[src/rtl/wb_arb_pkg.sv]
// rtl/wb_arb_pkg.sv - shared types and constants for the Wishbone memory arbiter
package wb_arb_pkg;

  // Widest bus the captured request record can carry; narrower buses zero-extend into it.
  localparam int WB_ADDR_W = 32;
  localparam int WB_DATA_W = 32;
  localparam int WB_SEL_W  = WB_DATA_W / 8;

  // Master identifiers, also used as the round-robin history value.
  localparam logic M0 = 1'b0;
  localparam logic M1 = 1'b1;

  typedef enum logic {
    IDLE = 1'b0,
    BUSY = 1'b1
  } arb_state_t;

  // Request fields frozen at grant time and replayed to the slave.
  typedef struct packed {
    logic                 we;
    logic [WB_SEL_W-1:0]  sel;
    logic [WB_ADDR_W-1:0] addr;
    logic [WB_DATA_W-1:0] data;
  } wb_req_t;

  // One-hot grant vector for a given owner.
  function automatic logic [1:0] owner_onehot(input logic owner);
    return (owner == M1) ? 2'b10 : 2'b01;
  endfunction

endpackage

[src/rtl/wb_mem_arbiter_if.sv]
// rtl/wb_mem_arbiter_if.sv - Wishbone classic bus bundle with master/slave views
interface wb_mem_arbiter_if #(
  parameter int ADDR_WIDTH = 32,
  parameter int DATA_WIDTH = 32
);

  localparam int SEL_WIDTH = DATA_WIDTH / 8;

  logic                  cyc;
  logic                  stb;
  logic                  we;
  logic [SEL_WIDTH-1:0]  sel;
  logic [ADDR_WIDTH-1:0] addr;
  logic [DATA_WIDTH-1:0] data_w;
  logic [DATA_WIDTH-1:0] data_r;
  logic                  ack;

  // Side that starts cycles.
  modport master (
    output cyc, stb, we, sel, addr, data_w,
    input  data_r, ack
  );

  // Side that answers cycles.
  modport slave (
    input  cyc, stb, we, sel, addr, data_w,
    output data_r, ack
  );

endinterface

[src/rtl/wb_rr_pick.sv]
// rtl/wb_rr_pick.sv - two-way round-robin select between pending requests
module wb_rr_pick
  import wb_arb_pkg::*;
(
  input  logic [1:0] req,
  input  logic       last,
  output logic [1:0] gnt
);

  // A lone requester always wins; on a tie the master that did not go last wins.
  always_comb begin
    gnt = 2'b00;
    case (req)
      2'b01:   gnt = 2'b01;
      2'b10:   gnt = 2'b10;
      2'b11:   gnt = (last == M1) ? 2'b01 : 2'b10;
      default: gnt = 2'b00;
    endcase
  end

endmodule

[src/rtl/wb_mem_arbiter.sv]
// rtl/wb_mem_arbiter.sv - two-master round-robin Wishbone arbiter with abort and timeout
module wb_mem_arbiter
  import wb_arb_pkg::*;
#(
  parameter int                    ADDR_WIDTH     = WB_ADDR_W,
  parameter int                    DATA_WIDTH     = WB_DATA_W,
  parameter int                    TIMEOUT_CYCLES = 1024,
  parameter logic [DATA_WIDTH-1:0] ERR_DATA       = DATA_WIDTH'(32'hDEADBEEF)
) (
  input  logic             clk_core,
  input  logic             rst_core,
  wb_mem_arbiter_if.slave  m0,
  wb_mem_arbiter_if.slave  m1,
  wb_mem_arbiter_if.master s,
  output logic [1:0]       grant_o,
  output logic             timeout_o
);

  localparam int SEL_WIDTH = DATA_WIDTH / 8;

  // A zero timeout disables the watchdog; keep at least one counter bit so the logic stays legal.
  localparam bit              TMO_EN   = (TIMEOUT_CYCLES > 0);
  localparam int              CNT_W    = TMO_EN ? $clog2(TIMEOUT_CYCLES + 1) : 1;
  localparam logic [CNT_W-1:0] CNT_MAX  = '1;
  localparam logic [CNT_W-1:0] TMO_LAST = TMO_EN ? CNT_W'(TIMEOUT_CYCLES - 1) : '0;

  arb_state_t       state_q, state_d;
  logic             owner_q, owner_d;
  logic             last_q, last_d;
  logic [CNT_W-1:0] cnt_q, cnt_d;
  logic             s_cyc_q, s_cyc_d;
  logic             timeout_q, timeout_d;
  logic             load_req;
  wb_req_t          req_q;
  wb_req_t          in_req;

  logic [1:0]            req;
  logic [1:0]            pick_gnt;
  logic                  busy;
  logic                  owner_cyc;
  logic                  ack_hit;
  logic                  abort_hit;
  logic                  tmo_hit;
  logic [DATA_WIDTH-1:0] resp_data;

  assign req = {m1.cyc & m1.stb, m0.cyc & m0.stb};

  wb_rr_pick u_pick (
    .req  (req),
    .last (last_q),
    .gnt  (pick_gnt)
  );

  // Completion events are prioritised ack > abort > timeout so a real answer is never discarded.
  assign busy      = (state_q == BUSY);
  assign owner_cyc = (owner_q == M1) ? m1.cyc : m0.cyc;
  assign ack_hit   = busy & s.ack;
  assign abort_hit = busy & ~ack_hit & ~owner_cyc;
  assign tmo_hit   = TMO_EN & busy & ~ack_hit & ~abort_hit & (cnt_q == TMO_LAST);

  // Fields of whichever master the picker selects, frozen into req_q on grant.
  always_comb begin
    in_req = '0;
    if (pick_gnt[1]) begin
      in_req.we   = m1.we;
      in_req.sel  = WB_SEL_W'(m1.sel);
      in_req.addr = WB_ADDR_W'(m1.addr);
      in_req.data = WB_DATA_W'(m1.data_w);
    end else begin
      in_req.we   = m0.we;
      in_req.sel  = WB_SEL_W'(m0.sel);
      in_req.addr = WB_ADDR_W'(m0.addr);
      in_req.data = WB_DATA_W'(m0.data_w);
    end
  end

  // Arbiter state, ownership history, watchdog counter and sticky timeout flag.
  always_ff @(posedge clk_core) begin
    if (rst_core) begin
      state_q   <= IDLE;
      owner_q   <= M0;
      last_q    <= M1;
      cnt_q     <= '0;
      s_cyc_q   <= 1'b0;
      timeout_q <= 1'b0;
    end else begin
      state_q   <= state_d;
      owner_q   <= owner_d;
      last_q    <= last_d;
      cnt_q     <= cnt_d;
      s_cyc_q   <= s_cyc_d;
      timeout_q <= timeout_d;
    end
  end

  // Next-state: grant from IDLE, then leave BUSY on ack, abort or watchdog expiry.
  always_comb begin
    state_d   = state_q;
    owner_d   = owner_q;
    last_d    = last_q;
    cnt_d     = cnt_q;
    s_cyc_d   = s_cyc_q;
    timeout_d = timeout_q;
    load_req  = 1'b0;
    case (state_q)
      IDLE: begin
        cnt_d = '0;
        if (|pick_gnt) begin
          state_d  = BUSY;
          owner_d  = pick_gnt[1];
          load_req = 1'b1;
          s_cyc_d  = 1'b1;
        end
      end
      BUSY: begin
        if (ack_hit) begin
          state_d = IDLE;
          s_cyc_d = 1'b0;
          last_d  = owner_q;
          cnt_d   = '0;
        end else if (abort_hit) begin
          state_d = IDLE;
          s_cyc_d = 1'b0;
          cnt_d   = '0;
        end else if (tmo_hit) begin
          state_d   = IDLE;
          s_cyc_d   = 1'b0;
          last_d    = owner_q;
          cnt_d     = '0;
          timeout_d = 1'b1;
        end else if (cnt_q != CNT_MAX) begin
          cnt_d = cnt_q + 1'b1;
        end
      end
      default: begin
        state_d = IDLE;
        s_cyc_d = 1'b0;
      end
    endcase
  end

  // Captured request, held unchanged on the slave port for the whole BUSY phase.
  always_ff @(posedge clk_core) begin
    if (rst_core) begin
      req_q <= '0;
    end else if (load_req) begin
      req_q <= in_req;
    end
  end

  assign s.cyc    = s_cyc_q;
  assign s.stb    = s_cyc_q;
  assign s.we     = req_q.we;
  assign s.sel    = SEL_WIDTH'(req_q.sel);
  assign s.addr   = ADDR_WIDTH'(req_q.addr);
  assign s.data_w = DATA_WIDTH'(req_q.data);

  assign grant_o   = busy ? owner_onehot(owner_q) : 2'b00;
  assign timeout_o = timeout_q;

  // Response path: only the owner sees ack/data, and only in its completion cycle.
  always_comb begin
    m0.ack    = 1'b0;
    m0.data_r = '0;
    m1.ack    = 1'b0;
    m1.data_r = '0;
    resp_data = ack_hit ? s.data_r : ERR_DATA;
    if (!rst_core && (ack_hit || tmo_hit)) begin
      if (owner_q == M1) begin
        m1.ack    = 1'b1;
        m1.data_r = resp_data;
      end else begin
        m0.ack    = 1'b1;
        m0.data_r = resp_data;
      end
    end
  end

endmodule

[src/flat_wrapper.sv]
// flat-port wrapper written by rule: the top's interface ports become plain ports
module wb_mem_arbiter_flat import wb_arb_pkg::*;
#(
  parameter int                    ADDR_WIDTH     = WB_ADDR_W,
  parameter int                    DATA_WIDTH     = WB_DATA_W,
  parameter int                    TIMEOUT_CYCLES = 1024,
  parameter logic [DATA_WIDTH-1:0] ERR_DATA       = DATA_WIDTH'(32'hDEADBEEF)
)
  (clk_core, rst_core, grant_o, timeout_o, m0_cyc, m0_stb, m0_we, m0_sel, m0_addr, m0_data_w, m0_data_r, m0_ack, m1_cyc, m1_stb, m1_we, m1_sel, m1_addr, m1_data_w, m1_data_r, m1_ack, s_cyc, s_stb, s_we, s_sel, s_addr, s_data_w, s_data_r, s_ack);
  wb_mem_arbiter_if #(.ADDR_WIDTH(ADDR_WIDTH), .DATA_WIDTH(DATA_WIDTH)) m0_i ();
  wb_mem_arbiter_if #(.ADDR_WIDTH(ADDR_WIDTH), .DATA_WIDTH(DATA_WIDTH)) m1_i ();
  wb_mem_arbiter_if #(.ADDR_WIDTH(ADDR_WIDTH), .DATA_WIDTH(DATA_WIDTH)) s_i ();
  input  logic clk_core;
  input  logic rst_core;
  output logic [1:0] grant_o;
  output logic timeout_o;
  input wire logic [$bits(m0_i.cyc)-1:0] m0_cyc;
  input wire logic [$bits(m0_i.stb)-1:0] m0_stb;
  input wire logic [$bits(m0_i.we)-1:0] m0_we;
  input wire logic [$bits(m0_i.sel)-1:0] m0_sel;
  input wire logic [$bits(m0_i.addr)-1:0] m0_addr;
  input wire logic [$bits(m0_i.data_w)-1:0] m0_data_w;
  output wire logic [$bits(m0_i.data_r)-1:0] m0_data_r;
  output wire logic [$bits(m0_i.ack)-1:0] m0_ack;
  input wire logic [$bits(m1_i.cyc)-1:0] m1_cyc;
  input wire logic [$bits(m1_i.stb)-1:0] m1_stb;
  input wire logic [$bits(m1_i.we)-1:0] m1_we;
  input wire logic [$bits(m1_i.sel)-1:0] m1_sel;
  input wire logic [$bits(m1_i.addr)-1:0] m1_addr;
  input wire logic [$bits(m1_i.data_w)-1:0] m1_data_w;
  output wire logic [$bits(m1_i.data_r)-1:0] m1_data_r;
  output wire logic [$bits(m1_i.ack)-1:0] m1_ack;
  output wire logic [$bits(s_i.cyc)-1:0] s_cyc;
  output wire logic [$bits(s_i.stb)-1:0] s_stb;
  output wire logic [$bits(s_i.we)-1:0] s_we;
  output wire logic [$bits(s_i.sel)-1:0] s_sel;
  output wire logic [$bits(s_i.addr)-1:0] s_addr;
  output wire logic [$bits(s_i.data_w)-1:0] s_data_w;
  input wire logic [$bits(s_i.data_r)-1:0] s_data_r;
  input wire logic [$bits(s_i.ack)-1:0] s_ack;
  assign m0_i.cyc = m0_cyc;
  assign m0_i.stb = m0_stb;
  assign m0_i.we = m0_we;
  assign m0_i.sel = m0_sel;
  assign m0_i.addr = m0_addr;
  assign m0_i.data_w = m0_data_w;
  assign m0_data_r = m0_i.data_r;
  assign m0_ack = m0_i.ack;
  assign m1_i.cyc = m1_cyc;
  assign m1_i.stb = m1_stb;
  assign m1_i.we = m1_we;
  assign m1_i.sel = m1_sel;
  assign m1_i.addr = m1_addr;
  assign m1_i.data_w = m1_data_w;
  assign m1_data_r = m1_i.data_r;
  assign m1_ack = m1_i.ack;
  assign s_cyc = s_i.cyc;
  assign s_stb = s_i.stb;
  assign s_we = s_i.we;
  assign s_sel = s_i.sel;
  assign s_addr = s_i.addr;
  assign s_data_w = s_i.data_w;
  assign s_i.data_r = s_data_r;
  assign s_i.ack = s_ack;
  wb_mem_arbiter #(.ADDR_WIDTH(ADDR_WIDTH), .DATA_WIDTH(DATA_WIDTH), .TIMEOUT_CYCLES(TIMEOUT_CYCLES), .ERR_DATA(ERR_DATA)) u_core (.clk_core(clk_core), .rst_core(rst_core), .m0(m0_i), .m1(m1_i), .s(s_i), .grant_o(grant_o), .timeout_o(timeout_o));
endmodule
[config.mk]
export PLATFORM = ihp-sg13g2
export DESIGN_NAME = wb_mem_arbiter_flat
export DESIGN_NICKNAME = d
export VERILOG_FILES = /design/src/rtl/wb_arb_pkg.sv /design/src/rtl/wb_mem_arbiter_if.sv /design/src/rtl/wb_rr_pick.sv /design/src/rtl/wb_mem_arbiter.sv /design/src/flat_wrapper.sv
export SDC_FILE = /design/constraint.sdc
export NUM_CORES = 1
export LEC_CHECK = 0
export ABC_AREA = 1
export BUFFER_PORTS_ARGS = -buffer_cell sg13g2_buf_4
export CAP_MARGIN = 15
export CORE_ASPECT_RATIO = 1.2
export CORE_MARGIN = 20
export CORE_UTILIZATION = 29
export CTS_BUF_LIST = sg13g2_buf_8
export CTS_CLUSTER_DIAMETER = 120
export CTS_CLUSTER_SIZE = 6
export DETAILED_ROUTE_END_ITERATION = 7
export GPL_TIMING_DRIVEN = 1
export PLACE_DENSITY = 0.54
export SLEW_MARGIN = 20
export SYNTH_ARGS = -nofsm -noshare
export SYNTH_HDL_FRONTEND = slang
export SYNTH_HIERARCHICAL = 1
export SYNTH_SLANG_ARGS = --single-unit
[constraint.sdc]
create_clock -name clk_core -period 1.9 [get_ports clk_core]
set_input_delay 0.38 -clock clk_core [delete_from_list [all_inputs] [get_ports clk_core]]
set_output_delay 0.38 -clock clk_core [all_outputs]
set_load 0.01 [all_outputs]
After elaboration in Yosys (flattened, before gate mapping)
Index checks and enable logic that the tools add are counted.
- $add $sub $neg: 1
- equality and inequality tests: 9
- multiplexer cells: 34
- bitwise logic cells: 11
- reduce and logical (&&, ||, !) cells: 9
- operator list (kind ; number):
    32-bit two-way mux ; 5
    69-bit two-way mux ; 1
    11-bit two-way mux ; 4
    11-bit one-hot mux with 2 select lines ; 1
    1-bit two-way mux ; 17
    11-bit by 1-bit adder with 11-bit output, second input constant ; 1
    11-bit by 10-bit == test with 1-bit output, second input constant ; 1
    11-bit != test, second input constant ; 1
    1-bit AND ; 7
    2-bit two-way mux ; 3
    2-bit one-hot mux with 3 select lines ; 1
    5-bit != test, second input constant ; 1
    2-bit == test, second input constant ; 2
    2-bit by 1-bit != test with 1-bit output, second input constant ; 2
    4-bit != test, second input constant ; 1
    1-bit inverter ; 4
    1-bit one-hot mux with 2 select lines ; 2
    2-bit AND reduction ; 2
    4-bit AND reduction ; 1
    3-bit AND reduction ; 1
    2-bit by 1-bit == test with 1-bit output, second input constant ; 1
    2-bit nonzero test ; 1
    2-bit OR reduction ; 1
    1-bit logical AND ; 1
    2 further kinds ; 2
- register bits: 85
- bits of input ports: 177
- output and inout port bits: 140
- logic and storage cells: 74

Depth between registers and ports, before layout
Gate-level depths: netlist (run 1).
- depth after elaboration: 11
- depth in mapped cells: 12
- mapped depth without buffers: 10

Hierarchy
The synthesis (run 1) kept the hierarchy.
- modules (own cells, without submodules) (module ; instances ; cells an instance ; area an instance (um^2) ; seq. area each (um^2)):
    wb_mem_arbiter ; 1 ; 605 ; 8972.2 ; 4164.0
    wb_rr_pick ; 1 ; 5 ; 58.1 ; 0.0

Worst setup path before layout (run 1)
OpenSTA, ideal clock, no wires.
- path type: reg2out
- start: reg u_core.cnt_q[0]
- end: out m0_data_r[10]
- arrival: 1207 ps
- data required time: 1520 ps
- slack: 313 ps
- cell stages (with the launch flop): 11
- buffers on the path: 2
- cell sequence: dfrbpq_1 nand2_2 nor3_2 nand3_1 nor3_2 nand3_1 nand2_2 nand3_1 buf_4 buf_16 nor2b_2
- cells in the longest elaborated chain, start to end: 5
- ends and longest elaborated chain (element ; RTL line ; text):
    from (decl) ; wb_mem_arbiter.sv:30 ; logic [CNT_W-1:0] cnt_q, cnt_d;
    from (signal assigned) ; wb_mem_arbiter.sv:90 ; cnt_q <= cnt_d;
    11-bit by 10-bit == test with 1-bit output ; wb_mem_arbiter.sv:59 ; assign tmo_hit = TMO_EN & busy & ~ack_hit & ~abort_hit & (cnt_q == TMO_LAST);
    1-bit AND ; wb_mem_arbiter.sv:59 ;
    1-bit logical OR ; wb_mem_arbiter.sv:168 ; if (!rst_core && (ack_hit || tmo_hit)) begin
    1-bit logical AND ; wb_mem_arbiter.sv:168 ;
    32-bit two-way mux ; wb_mem_arbiter.sv:168 ;
    to (decl) ; flat_wrapper.sv:23 ; output wire logic [$bits(m0_i.data_r)-1:0] m0_data_r;
Every way passes these cells.

Worst setup path in the final report (run 1)
- start: reg u_core.cnt_q[0]
- end: out m0_data_r[16]
The elaborated chain is that of the path after synthesis.

==> flow_metrics.env, run 1 <==
export IMPL_worstSkewPairLatency_ns=0.23
export IMPL_io_buffers=316
export IMPL_combPwrFrac=0.200
export IMPL_n_antenna_cell=0
export IMPL_antenna_found_initial=0
export IMPL_top_level_ports=317
export IMPL_wl_metal3_mm=11.8
export IMPL_required_ns=1.52
export IMPL_synth_cells=610
export IMPL_gr_total_overflow=0
export IMPL_tap_cells=0
export IMPL_rsz0062_at_grt="true"
export IMPL_power_share_switching=0.197
export IMPL_cts_sinks=85
export IMPL_routedWlPerCell_um=26.0
export IMPL_synthDistinctLibCells=23
export IMPL_dr_pass1_iters=4
export IMPL_gp_congestion=0.583
export IMPL_crit_cells=11
export IMPL_drtIter0Drc=258
export IMPL_reg2reg_depth=9
export IMPL_synth_top_area_share=0.461
export IMPL_layout_setup_ws_ns=0.0346
export IMPL_clk_path_buf_depth=2
export IMPL_h_tree_depth=4
export IMPL_die_area_sq_um=46900
export IMPL_slowest_stage="dfrbpq_2"
export IMPL_detail_route_antenna_nets=0
export IMPL_die_h_um=233
export IMPL_yosys_warnings=5
export IMPL_worstReg2RegEnd="u_core/s.addr[3]"
export IMPL_yosys_area_top_type="dfrbpq_1"
export IMPL_slew_violations=0
export IMPL_pwr_density_cell_nw_per_um2=312
export IMPL_crit_buf_inv=3
export IMPL_grt_usage=0.0783
export IMPL_slew_headroom=0.916
export IMPL_start_util=0.297
export IMPL_worstSetupPathType="register to output port"
export IMPL_dp_hpwl_mm=24.5
export IMPL_cts_buffers=17
export IMPL_post_route_drc_count=0
export IMPL_cts_root_buf="buf_8"
export IMPL_final_hold_violation_count=0
export IMPL_cp_start_kind="register"
export IMPL_post_route_min_period_ns=1.87
export IMPL_cpPeakStageDelay_ns=0.19
export IMPL_synth_common_cells="a21oi_1 (151), dfrbpq_1 (85), nor2b_1 (80), o21ai_1 (72), buf_1 (49)"
export IMPL_wl_metal2_mm=16.4
export IMPL_crit_end="m0_data_r[16]"
export IMPL_p_clk_frac=0.238
export IMPL_via_per_inst=4.84
export IMPL_cts_tree="done"
export IMPL_avgSynthCellArea_sq_um=14.8
export IMPL_seq_power_share=0.562
export IMPL_fmax_mhz=536
export IMPL_power_leakage_nw=1060
export IMPL_cts_clk_slew_worst_paths_ns=0.03
export IMPL_dp_slack_ns=0.0527
export IMPL_routed_wl_mm=28.3
export IMPL_drv_fanout=1
export IMPL_area_delta_synth_final_pct=70.5
export IMPL_drv_cap=0
export IMPL_worstPathCellList="nand2_2 > nor3_2 > nand3_1 > nor3_2 > nand3_1 > nand2_2 > nand3_1 > buf_8 > buf_2 > nor2b_2 > buf_4"
export IMPL_hp_class="register to register"
export IMPL_grt_pass1_wl_mm=40.4
export IMPL_skew_ns=0.00567
export IMPL_metal4WireLength_um=131
export IMPL_synth_seq_area_share=0.461
export IMPL_ys_ff_latch=85
export IMPL_power_switching_mw=0.945
export IMPL_die_w_um=201
export IMPL_end_kind="output port"
export IMPL_synth_most_common_cell="a21oi_1"
export IMPL_crit_family="simple AND/OR/NAND/NOR gates"
export IMPL_cp_max_fo=7
export IMPL_finalCritPeriodShare=0.982
export IMPL_grt_max_degree=17
export IMPL_worst_slew_pin_slew_ns=0.211
export IMPL_crit_path_frequent_cell="nand3_1"
export IMPL_r2r_start="u_core/last_q"
export IMPL_ff2ff_setup_slack_ns=0.53
export IMPL_status="finished with violations"
export IMPL_synth_area_leaders="dfrbpq_1 (46%), a21oi_1 (15%), nor2b_1 (8.0%)"
export IMPL_drive_gt1_frac=0.380
export IMPL_num_fill_cells=1833
export IMPL_postCtsHoldBufs=0
export IMPL_power_mw=4.80
export IMPL_grt_pass1_vias=5592
export IMPL_setup_viol=0
export IMPL_arrival_ns=1.49
export IMPL_via_count=5263
export IMPL_row_count=50
export IMPL_vdd_drop_max_uv=6260
export IMPL_synth_ff_type="dfrbpq_1"
export IMPL_fin_nets=1255
export IMPL_synth_area_sq_um=9030
export IMPL_intPower_mw=3.85
export IMPL_violations="fanout limit"
export IMPL_coreArea_sq_um=30400
export IMPL_crit_start="u_core/cnt_q[0]"
==> cells by family after synthesis <==
| logic type | share of synthesized area |
|---|---|
| AO/OA/AOI/OAI | 0.226 |
| buffers and inverters | 0.0838 |
| multiplexers | 0.00201 |
| other | 0.000804 |
| XOR/XNOR | 0.00161 |
| flip-flops | 0.461 |
| AND/OR/NAND/NOR | 0.225 |
==> sequential cells by signal, indices dropped and copies added (netlist names), 4 cells and up <==
name and count:
u_core/s.data_w 32, u_core/s.sel 4, u_core/cnt_q 11, u_core/s.addr 32
==> worst min path at each step <==
| stage | from | endpoint | cells past startpoint | slack, ns |
|---|---|---|---|---|
| floorplan | u_core/cnt_q[7] | u_core/cnt_q[7] | 2 | 0.27 |
| global placement | u_core/cnt_q[7] | u_core/cnt_q[7] | 2 | 0.28 |
| detailed placement | u_core/cnt_q[7] | u_core/cnt_q[7] | 2 | 0.28 |
| CTS | u_core/cnt_q[7] | u_core/cnt_q[7] | 2 | 0.29 |
| global route | u_core/cnt_q[7] | u_core/cnt_q[7] | 2 | 0.31 |
| finish | u_core/cnt_q[7] | u_core/cnt_q[7] | 2 | 0.29 |
==> cells in the final DEF (no fill, tap or decap), types with 5 or more instances in the layout <==
cell,synthesis,final
nor2b_1,80,72
buf_2,0,5
inv_1,33,42
nand2b_1,26,26
nand3_1,7,7
a21oi_1,151,151
nand2_1,17,17
buf_4,2,300
nand2_2,5,5
nor2_1,13,13
buf_8,0,43
buf_1,49,85
nor4_1,16,16
dfrbpq_1,85,81
o21ai_1,72,72
tiehi,1,85
nor2b_2,38,46
==> worst min-delay path: stages (launching register included) <==
cell and delay, ns:
dfrbpq_1 0.17, inv_1 0.03, a21oi_1 0.05
==> power groups by stage <==
stage	clock [mW]	sequential [mW]	combinational (mW)
2_1_floorplan	0	2.74	0.345
4_1_cts	1.19	2.70	0.960
3_3_place_gp	0	2.72	0.953
6_report	1.14	2.70	0.961
5_1_grt	1.25	2.71	1.05
3_5_place_dp	0	2.72	0.952
==> cell type report <==
| type | count | area, sq um | share of cell area |
|---|---|---|---|
| Timing Repair Buffer | 420 | 5810 | 0.377 |
| Sequential cell | 85 | 4170 | 0.271 |
| Multi-Input combinational cell | 435 | 4130 | 0.268 |
| Tie cell | 85 | 617 | 0.0401 |
| Clock buffer | 17 | 401 | 0.0260 |
| Inverter | 34 | 205 | 0.0133 |
| Clock inverter | 11 | 59.9 | 0.00389 |
==> metal layers <==
metal | vias to the layer above | GRT usage | share of wire
Metal5 | - | 0 | 0
Metal4 | 0 | 0 | 0.0046
Metal3 | 22 | 0.120 | 0.42
Metal2 | 2266 | 0.201 | 0.58
Metal1 | 2975 | - | -
==> metrics by stage <==
stage / cell area, sq um / TNS (ns) / utilization / hold slack (ns) / std cells
5_1_grt: 15400 / -3.51 / 0.507 / 0.308 / 1087
6_report: 15400 / 0 / 0.507 / 0.289 / 1087
4_1_cts: 15100 / -0.216 / 0.495 / 0.290 / 1084
3_3_place_gp: 14400 / 0 / 0.474 / 0.278 / 1044
2_1_floorplan: 9640 / 0 / - / 0.265 / 694
3_5_place_dp: 14400 / 0 / 0.474 / 0.280 / 1044
==> what timing repair did <==
item                                    4_1_cts  5_1_grt
resized for setup                            16       37
endpoints found under the setup margin       47       50
pin swaps                                     4        4
setup buffers                                12        3
No activity file was read; power rests on OpenSTA's default activity.
==> run 2: changes to the inputs <==
--- a/config.mk
+++ b/config.mk
@@ -8,6 +8,8 @@
 export ABC_AREA = 1
 export BUFFER_PORTS_ARGS = -buffer_cell sg13g2_buf_4
 export CAP_MARGIN = 15
+export CELL_PAD_IN_SITES_DETAIL_PLACEMENT = 1
+export CELL_PAD_IN_SITES_GLOBAL_PLACEMENT = 1
 export CORE_ASPECT_RATIO = 1.2
 export CORE_MARGIN = 20
 export CORE_UTILIZATION = 29
@@ -16,7 +18,7 @@
 export CTS_CLUSTER_SIZE = 6
 export DETAILED_ROUTE_END_ITERATION = 7
 export GPL_TIMING_DRIVEN = 1
-export PLACE_DENSITY = 0.54
+export PLACE_DENSITY = 0.71
 export SLEW_MARGIN = 20
 export SYNTH_ARGS = -nofsm -noshare
 export SYNTH_HDL_FRONTEND = slang
==> flow_metrics.env, run 2 (same netlist as run 1, synthesis figures left out) <==
export IMPL_status="finished with violations"
export IMPL_violations="fanout limit, setup timing"
export IMPL_final_hold_violation_count=0
export IMPL_cts_sinks=85
export IMPL_slew_violations=0
export IMPL_drv_cap=0
export IMPL_final_common_cell="buf_4"
export IMPL_layout_setup_ws_ns=-0.0773
export IMPL_slew_headroom=0.913
export IMPL_row_count=50
export IMPL_clk_path_buf_depth=2
export IMPL_grt_max_degree=17
export IMPL_die_w_um=201
export IMPL_layout_common_cells="buf_4 (322), a21oi_1 (151), buf_1 (101), tiehi (85), dfrbpq_1 (82)"
export IMPL_finalCritPeriodShare=1.04
export IMPL_worst_slew_pin_slew_ns=0.218
export IMPL_drv_fanout=1
export IMPL_cts_buffers=17
export IMPL_n_antenna_cell=0
export IMPL_whs_ns=0.299
export IMPL_r2r_start="u_core/cnt_q[0]"
export IMPL_final_area_sq_um=15200
export IMPL_postCtsHoldBufs=0
export IMPL_end_kind="output port"
export IMPL_post_route_util=0.500
export IMPL_rsz0062_at_grt="true"
export IMPL_fmax_mhz=506
export IMPL_cts_clk_slew_worst_paths_ns=0.03
export IMPL_arrival_ns=1.60
export IMPL_routedWlPerCell_um=27.4
export IMPL_die_h_um=233
export IMPL_grt_pass1_wl_mm=44.3
export IMPL_reg2reg_depth=22
export IMPL_grt_usage=0.0859
export IMPL_gr_total_overflow=0
export IMPL_drive_gt1_frac=0.369
export IMPL_antenna_found_initial=0
export IMPL_cp_max_fo=7
export IMPL_via_count=5477
export IMPL_dp_hpwl_mm=25.8
export IMPL_worstSkewPairLatency_ns=0.23
export IMPL_die_area_sq_um=46900
export IMPL_power_leakage_nw=968
export IMPL_gp_congestion=0.586
export IMPL_hp_class="register to register"
export IMPL_crit_start="u_core/cnt_q[0]"
export IMPL_dpl_cell_area_sq_um=14400
export IMPL_worstReg2RegEnd="u_core/last_q"
export IMPL_coreArea_sq_um=30400
export IMPL_drtIter0Drc=264
export IMPL_final_cells=1103
export IMPL_io_buffers=316
export IMPL_top_level_ports=317
export IMPL_routed_wl_mm=30.2
export IMPL_num_fill_cells=2187
export IMPL_detail_route_antenna_nets=0
export IMPL_setup_viol=49
export IMPL_crit_end="m0_data_r[0]"
export IMPL_post_route_min_period_ns=1.98
export IMPL_required_ns=1.52
export IMPL_seq_area_sq_um=4170
export IMPL_vdd_drop_max_uv=3680
export IMPL_multi_input_area_sq_um=4120
export IMPL_power_mw=4.81
export IMPL_area_delta_synth_final_pct=68.3
export IMPL_pwr_density_cell_nw_per_um2=317
export IMPL_cts_root_buf="buf_8"
export IMPL_ff2ff_setup_slack_ns=-0.04
export IMPL_h_tree_depth=4
export IMPL_post_route_drc_count=0
export IMPL_place_inst=1044
export IMPL_tap_cells=0
export IMPL_dr_pass1_iters=4
export IMPL_fin_nets=1271
export IMPL_via_per_inst=4.97
export IMPL_grt_pass1_vias=5941
export IMPL_skew_ns=0.00320
export IMPL_worstSetupPathType="register to output port"
export IMPL_start_util=0.297
export IMPL_cts_tree="done"
export IMPL_cp_start_kind="register"
-- run 2: how the worst min path moves through the flow --
stage	start	end	cells after the start
2_1_floorplan	u_core/cnt_q[7]	u_core/cnt_q[7]	2
3_3_place_gp	u_core/cnt_q[7]	u_core/cnt_q[7]	2
3_5_place_dp	u_core/cnt_q[5]	u_core/cnt_q[5]	2
4_1_cts	u_core/cnt_q[5]	u_core/cnt_q[5]	2
5_1_grt	u_core/cnt_q[5]	u_core/cnt_q[5]	2
6_report	u_core/cnt_q[5]	u_core/cnt_q[5]	2
-- run 2: stage by stage --
step	setup slack [ns]	setup TNS [ns]
2_1_floorplan	0.313	0
3_3_place_gp	0.168	0
3_5_place_dp	0.124	0
4_1_cts	-0.00895	-0.0371
5_1_grt	-0.233	-9.84
6_report	-0.0773	-2.21
-- run 2: per-layer routing --
layer   track usage  vias to the layer above  wire (um)
Metal1            -                     3006          -
Metal2        0.225                     2417      17300
Metal3        0.126                       54      12400
Metal4      0.00204                        0        556
Metal5            0                        -          0
-- run 2: power by group --
part | internal, mW | total (mW) | switching [mW]
Clock | 0.669 | 1.15 | 0.484
Combinational | 0.538 | 0.958 | 0.420
Sequential | 2.64 | 2.70 | 0.0657
Total | 3.84 | 4.81 | 0.969
-- run 2: repair_timing --
| item | 4_1_cts | 5_1_grt |
|---|---|---|
| setup buffers | 34 | 4 |
| gates resized for setup | 11 | 7 |
| setup endpoints to repair | 43 | 55 |
| gates cloned | 0 | 0 |
| pin swaps | 4 | 5 |
-- run 2: worst max-delay path, cell delays in order (launching register included) --
cell      delay, ns
dfrbpq_2       0.19
nand2_2        0.06
nor3_2         0.10
nand3_1        0.09
buf_1          0.10
nor3_2         0.10
nand3_1        0.11
buf_1          0.10
nand2_2        0.04
nand3_1        0.08
buf_4          0.11
buf_4          0.10
nor2b_1        0.07
buf_4          0.11
-- run 2: layout make-up --
type,count,share of cell area
timing repair buffer,436,0.371
sequential,85,0.274
inverter,34,0.0127
tie,85,0.0406
multi-input combinational,435,0.271
clock inverter,11,0.00394
clock buffer,17,0.0264
==> run 3: changes to the inputs <==
--- a/config.mk
+++ b/config.mk
@@ -12,13 +12,13 @@
 export CELL_PAD_IN_SITES_GLOBAL_PLACEMENT = 1
 export CORE_ASPECT_RATIO = 1.2
 export CORE_MARGIN = 20
-export CORE_UTILIZATION = 29
+export CORE_UTILIZATION = 34
 export CTS_BUF_LIST = sg13g2_buf_8
 export CTS_CLUSTER_DIAMETER = 120
 export CTS_CLUSTER_SIZE = 6
 export DETAILED_ROUTE_END_ITERATION = 7
 export GPL_TIMING_DRIVEN = 1
-export PLACE_DENSITY = 0.71
+export PLACE_DENSITY = 0.81
 export SLEW_MARGIN = 20
 export SYNTH_ARGS = -nofsm -noshare
 export SYNTH_HDL_FRONTEND = slang
==> flow_metrics.env, run 3 (same netlist as run 1, synthesis figures left out) <==
export IMPL_finalCritPeriodShare=1.01
export IMPL_drv_cap=0
export IMPL_cts_clk_slew_worst_paths_ns=0.03
export IMPL_post_route_util=0.596
export IMPL_violations="fanout limit, setup timing"
export IMPL_drv_fanout=1
export IMPL_antenna_found_initial=0
export IMPL_grt_pass1_wl_mm=45.2
export IMPL_final_hold_violation_count=0
export IMPL_h_tree_depth=4
export IMPL_cp_max_fo=6
export IMPL_crit_start="u_core/cnt_q[1]"
export IMPL_p_clk_frac=0.239
export IMPL_num_fill_cells=1815
export IMPL_io_buffers=316
export IMPL_multi_input_area_sq_um=4140
export IMPL_status="finished with violations"
export IMPL_top_level_ports=317
export IMPL_die_area_sq_um=41300
export IMPL_cts_tree="done"
export IMPL_layout_setup_ws_ns=-0.0179
export IMPL_die_w_um=189
export IMPL_drive_gt1_frac=0.385
export IMPL_intPower_mw=3.87
export IMPL_skew_ns=0.00690
export IMPL_setup_viol=17
export IMPL_tap_cells=0
export IMPL_fin_nets=1261
export IMPL_grt_pass1_vias=5873
export IMPL_via_per_inst=5.10
export IMPL_cts_buffers=17
export IMPL_layout_common_cells="buf_4 (312), a21oi_1 (151), tiehi (85), buf_1 (83), dfrbpq_1 (81)"
export IMPL_post_route_min_period_ns=1.92
export IMPL_dr_pass1_iters=4
export IMPL_gr_total_overflow=0
export IMPL_rsz0062_at_grt="true"
export IMPL_final_common_cell="buf_4"
export IMPL_worstSetupPathType="register to output port"
export IMPL_detail_route_antenna_nets=0
export IMPL_area_delta_synth_final_pct=70.1
export IMPL_coreArea_sq_um=25800
export IMPL_grt_max_degree=17
export IMPL_fmax_mhz=521
export IMPL_hp_class="register to register"
export IMPL_worst_slew_pin_slew_ns=0.267
export IMPL_dp_hpwl_mm=25.9
export IMPL_power_share_switching=0.203
export IMPL_combPwrFrac=0.204
export IMPL_power_switching_mw=0.985
export IMPL_die_h_um=219
export IMPL_pwr_density_cell_nw_per_um2=316
export IMPL_vdd_drop_max_uv=8340
export IMPL_cts_root_buf="buf_8"
export IMPL_min_delay_start="u_core/cnt_q[7]"
export IMPL_row_count=46
export IMPL_seq_power_share=0.557
export IMPL_slew_headroom=0.894
export IMPL_post_route_drc_count=0
export IMPL_arrival_ns=1.54
export IMPL_start_util=0.350
export IMPL_end_kind="output port"
export IMPL_via_count=5579
export IMPL_grt_usage=0.0991
export IMPL_required_ns=1.52
export IMPL_clk_path_buf_depth=2
export IMPL_routed_wl_mm=31.1
export IMPL_seq_area_sq_um=4170
export IMPL_slew_violations=0
export IMPL_cts_sinks=85
export IMPL_r2r_start="u_core/cnt_q[1]"
export IMPL_n_antenna_cell=0
export IMPL_dp_slack_ns=0.0736
export IMPL_power_leakage_nw=671
export IMPL_cp_start_kind="register"
export IMPL_gp_congestion=0.593
export IMPL_routedWlPerCell_um=28.4
export IMPL_drtIter0Drc=243
export IMPL_worstSkewPairLatency_ns=0.23
run 3: changes by cell type in the layout (fill, tap and decap cells not counted), sizes merged:
cell  before  now
buf      453  443
run 3: per-layer routing:
metal   track usage  vias up  wire [um]
Metal3        0.135       52      12100
Metal5            0        -          0
Metal4            0        0        473
Metal1            -     2988          -
Metal2        0.279     2539      18500
run 3: area by class of cell:
cell class / count / area share
Clock buffer: 17 / 0.0261
Clock inverter: 11 / 0.00390
Multi-Input combinational cell: 435 / 0.269
Timing Repair Buffer: 426 / 0.376
Tie cell: 85 / 0.0402
Inverter: 34 / 0.0124
Sequential cell: 85 / 0.272
run 3: power groups by stage:
stage | Combinational, mW | Sequential (mW) | Clock, mW
2_1_floorplan | 0.345 | 2.74 | 0
3_3_place_gp | 0.962 | 2.72 | 0
3_5_place_dp | 0.980 | 2.73 | 0
4_1_cts | 0.989 | 2.71 | 1.18
5_1_grt | 1.08 | 2.72 | 1.26
6_report | 0.992 | 2.70 | 1.16
run 3: final timing paths:
path	endpoint	slack, ns	depth (start not counted)
setup / recovery	m0_data_r[10]	-0.02	11
hold reg to reg	u_core/cnt_q[7]	0.30	2
setup reg to reg	u_core/cnt_q[6]	0.24	19
hold / removal	u_core/cnt_q[7]	0.30	2
run 3: metrics by stage:
step | TNS, ns | power [mW] | hold slack, ns | instances | area [sq um]
5_1_grt | -7.69 | 5.05 | 0.328 | 1093 | 15400
6_report | -0.111 | 4.85 | 0.299 | 1093 | 15400
3_3_place_gp | 0 | 3.68 | 0.278 | 1042 | 14500
3_5_place_dp | 0 | 3.71 | 0.287 | 1042 | 14500
2_1_floorplan | 0 | 3.08 | 0.265 | 694 | 9640
4_1_cts | -0.0290 | 4.88 | 0.294 | 1095 | 15200
run 3: worst max-delay path: stages, from the launching register on:
cell and delay, ns:
dfrbpq_2 0.19, nand2_2 0.07, nor3_2 0.09, nand3_1 0.13, nor3_2 0.11, nand3_1 0.13, nand2_2 0.07, nand3_1 0.13
buf_4 0.14, buf_8 0.09, nor2b_2 0.07, buf_8 0.09
run 3: what timing repair did:
item | in CTS | in global routing
setup buffers | 25 | 5
resized for setup | 16 | 24
hold buffers | 0 | 0
endpoints found under the setup margin | 45 | 55
pin swaps | 5 | 6
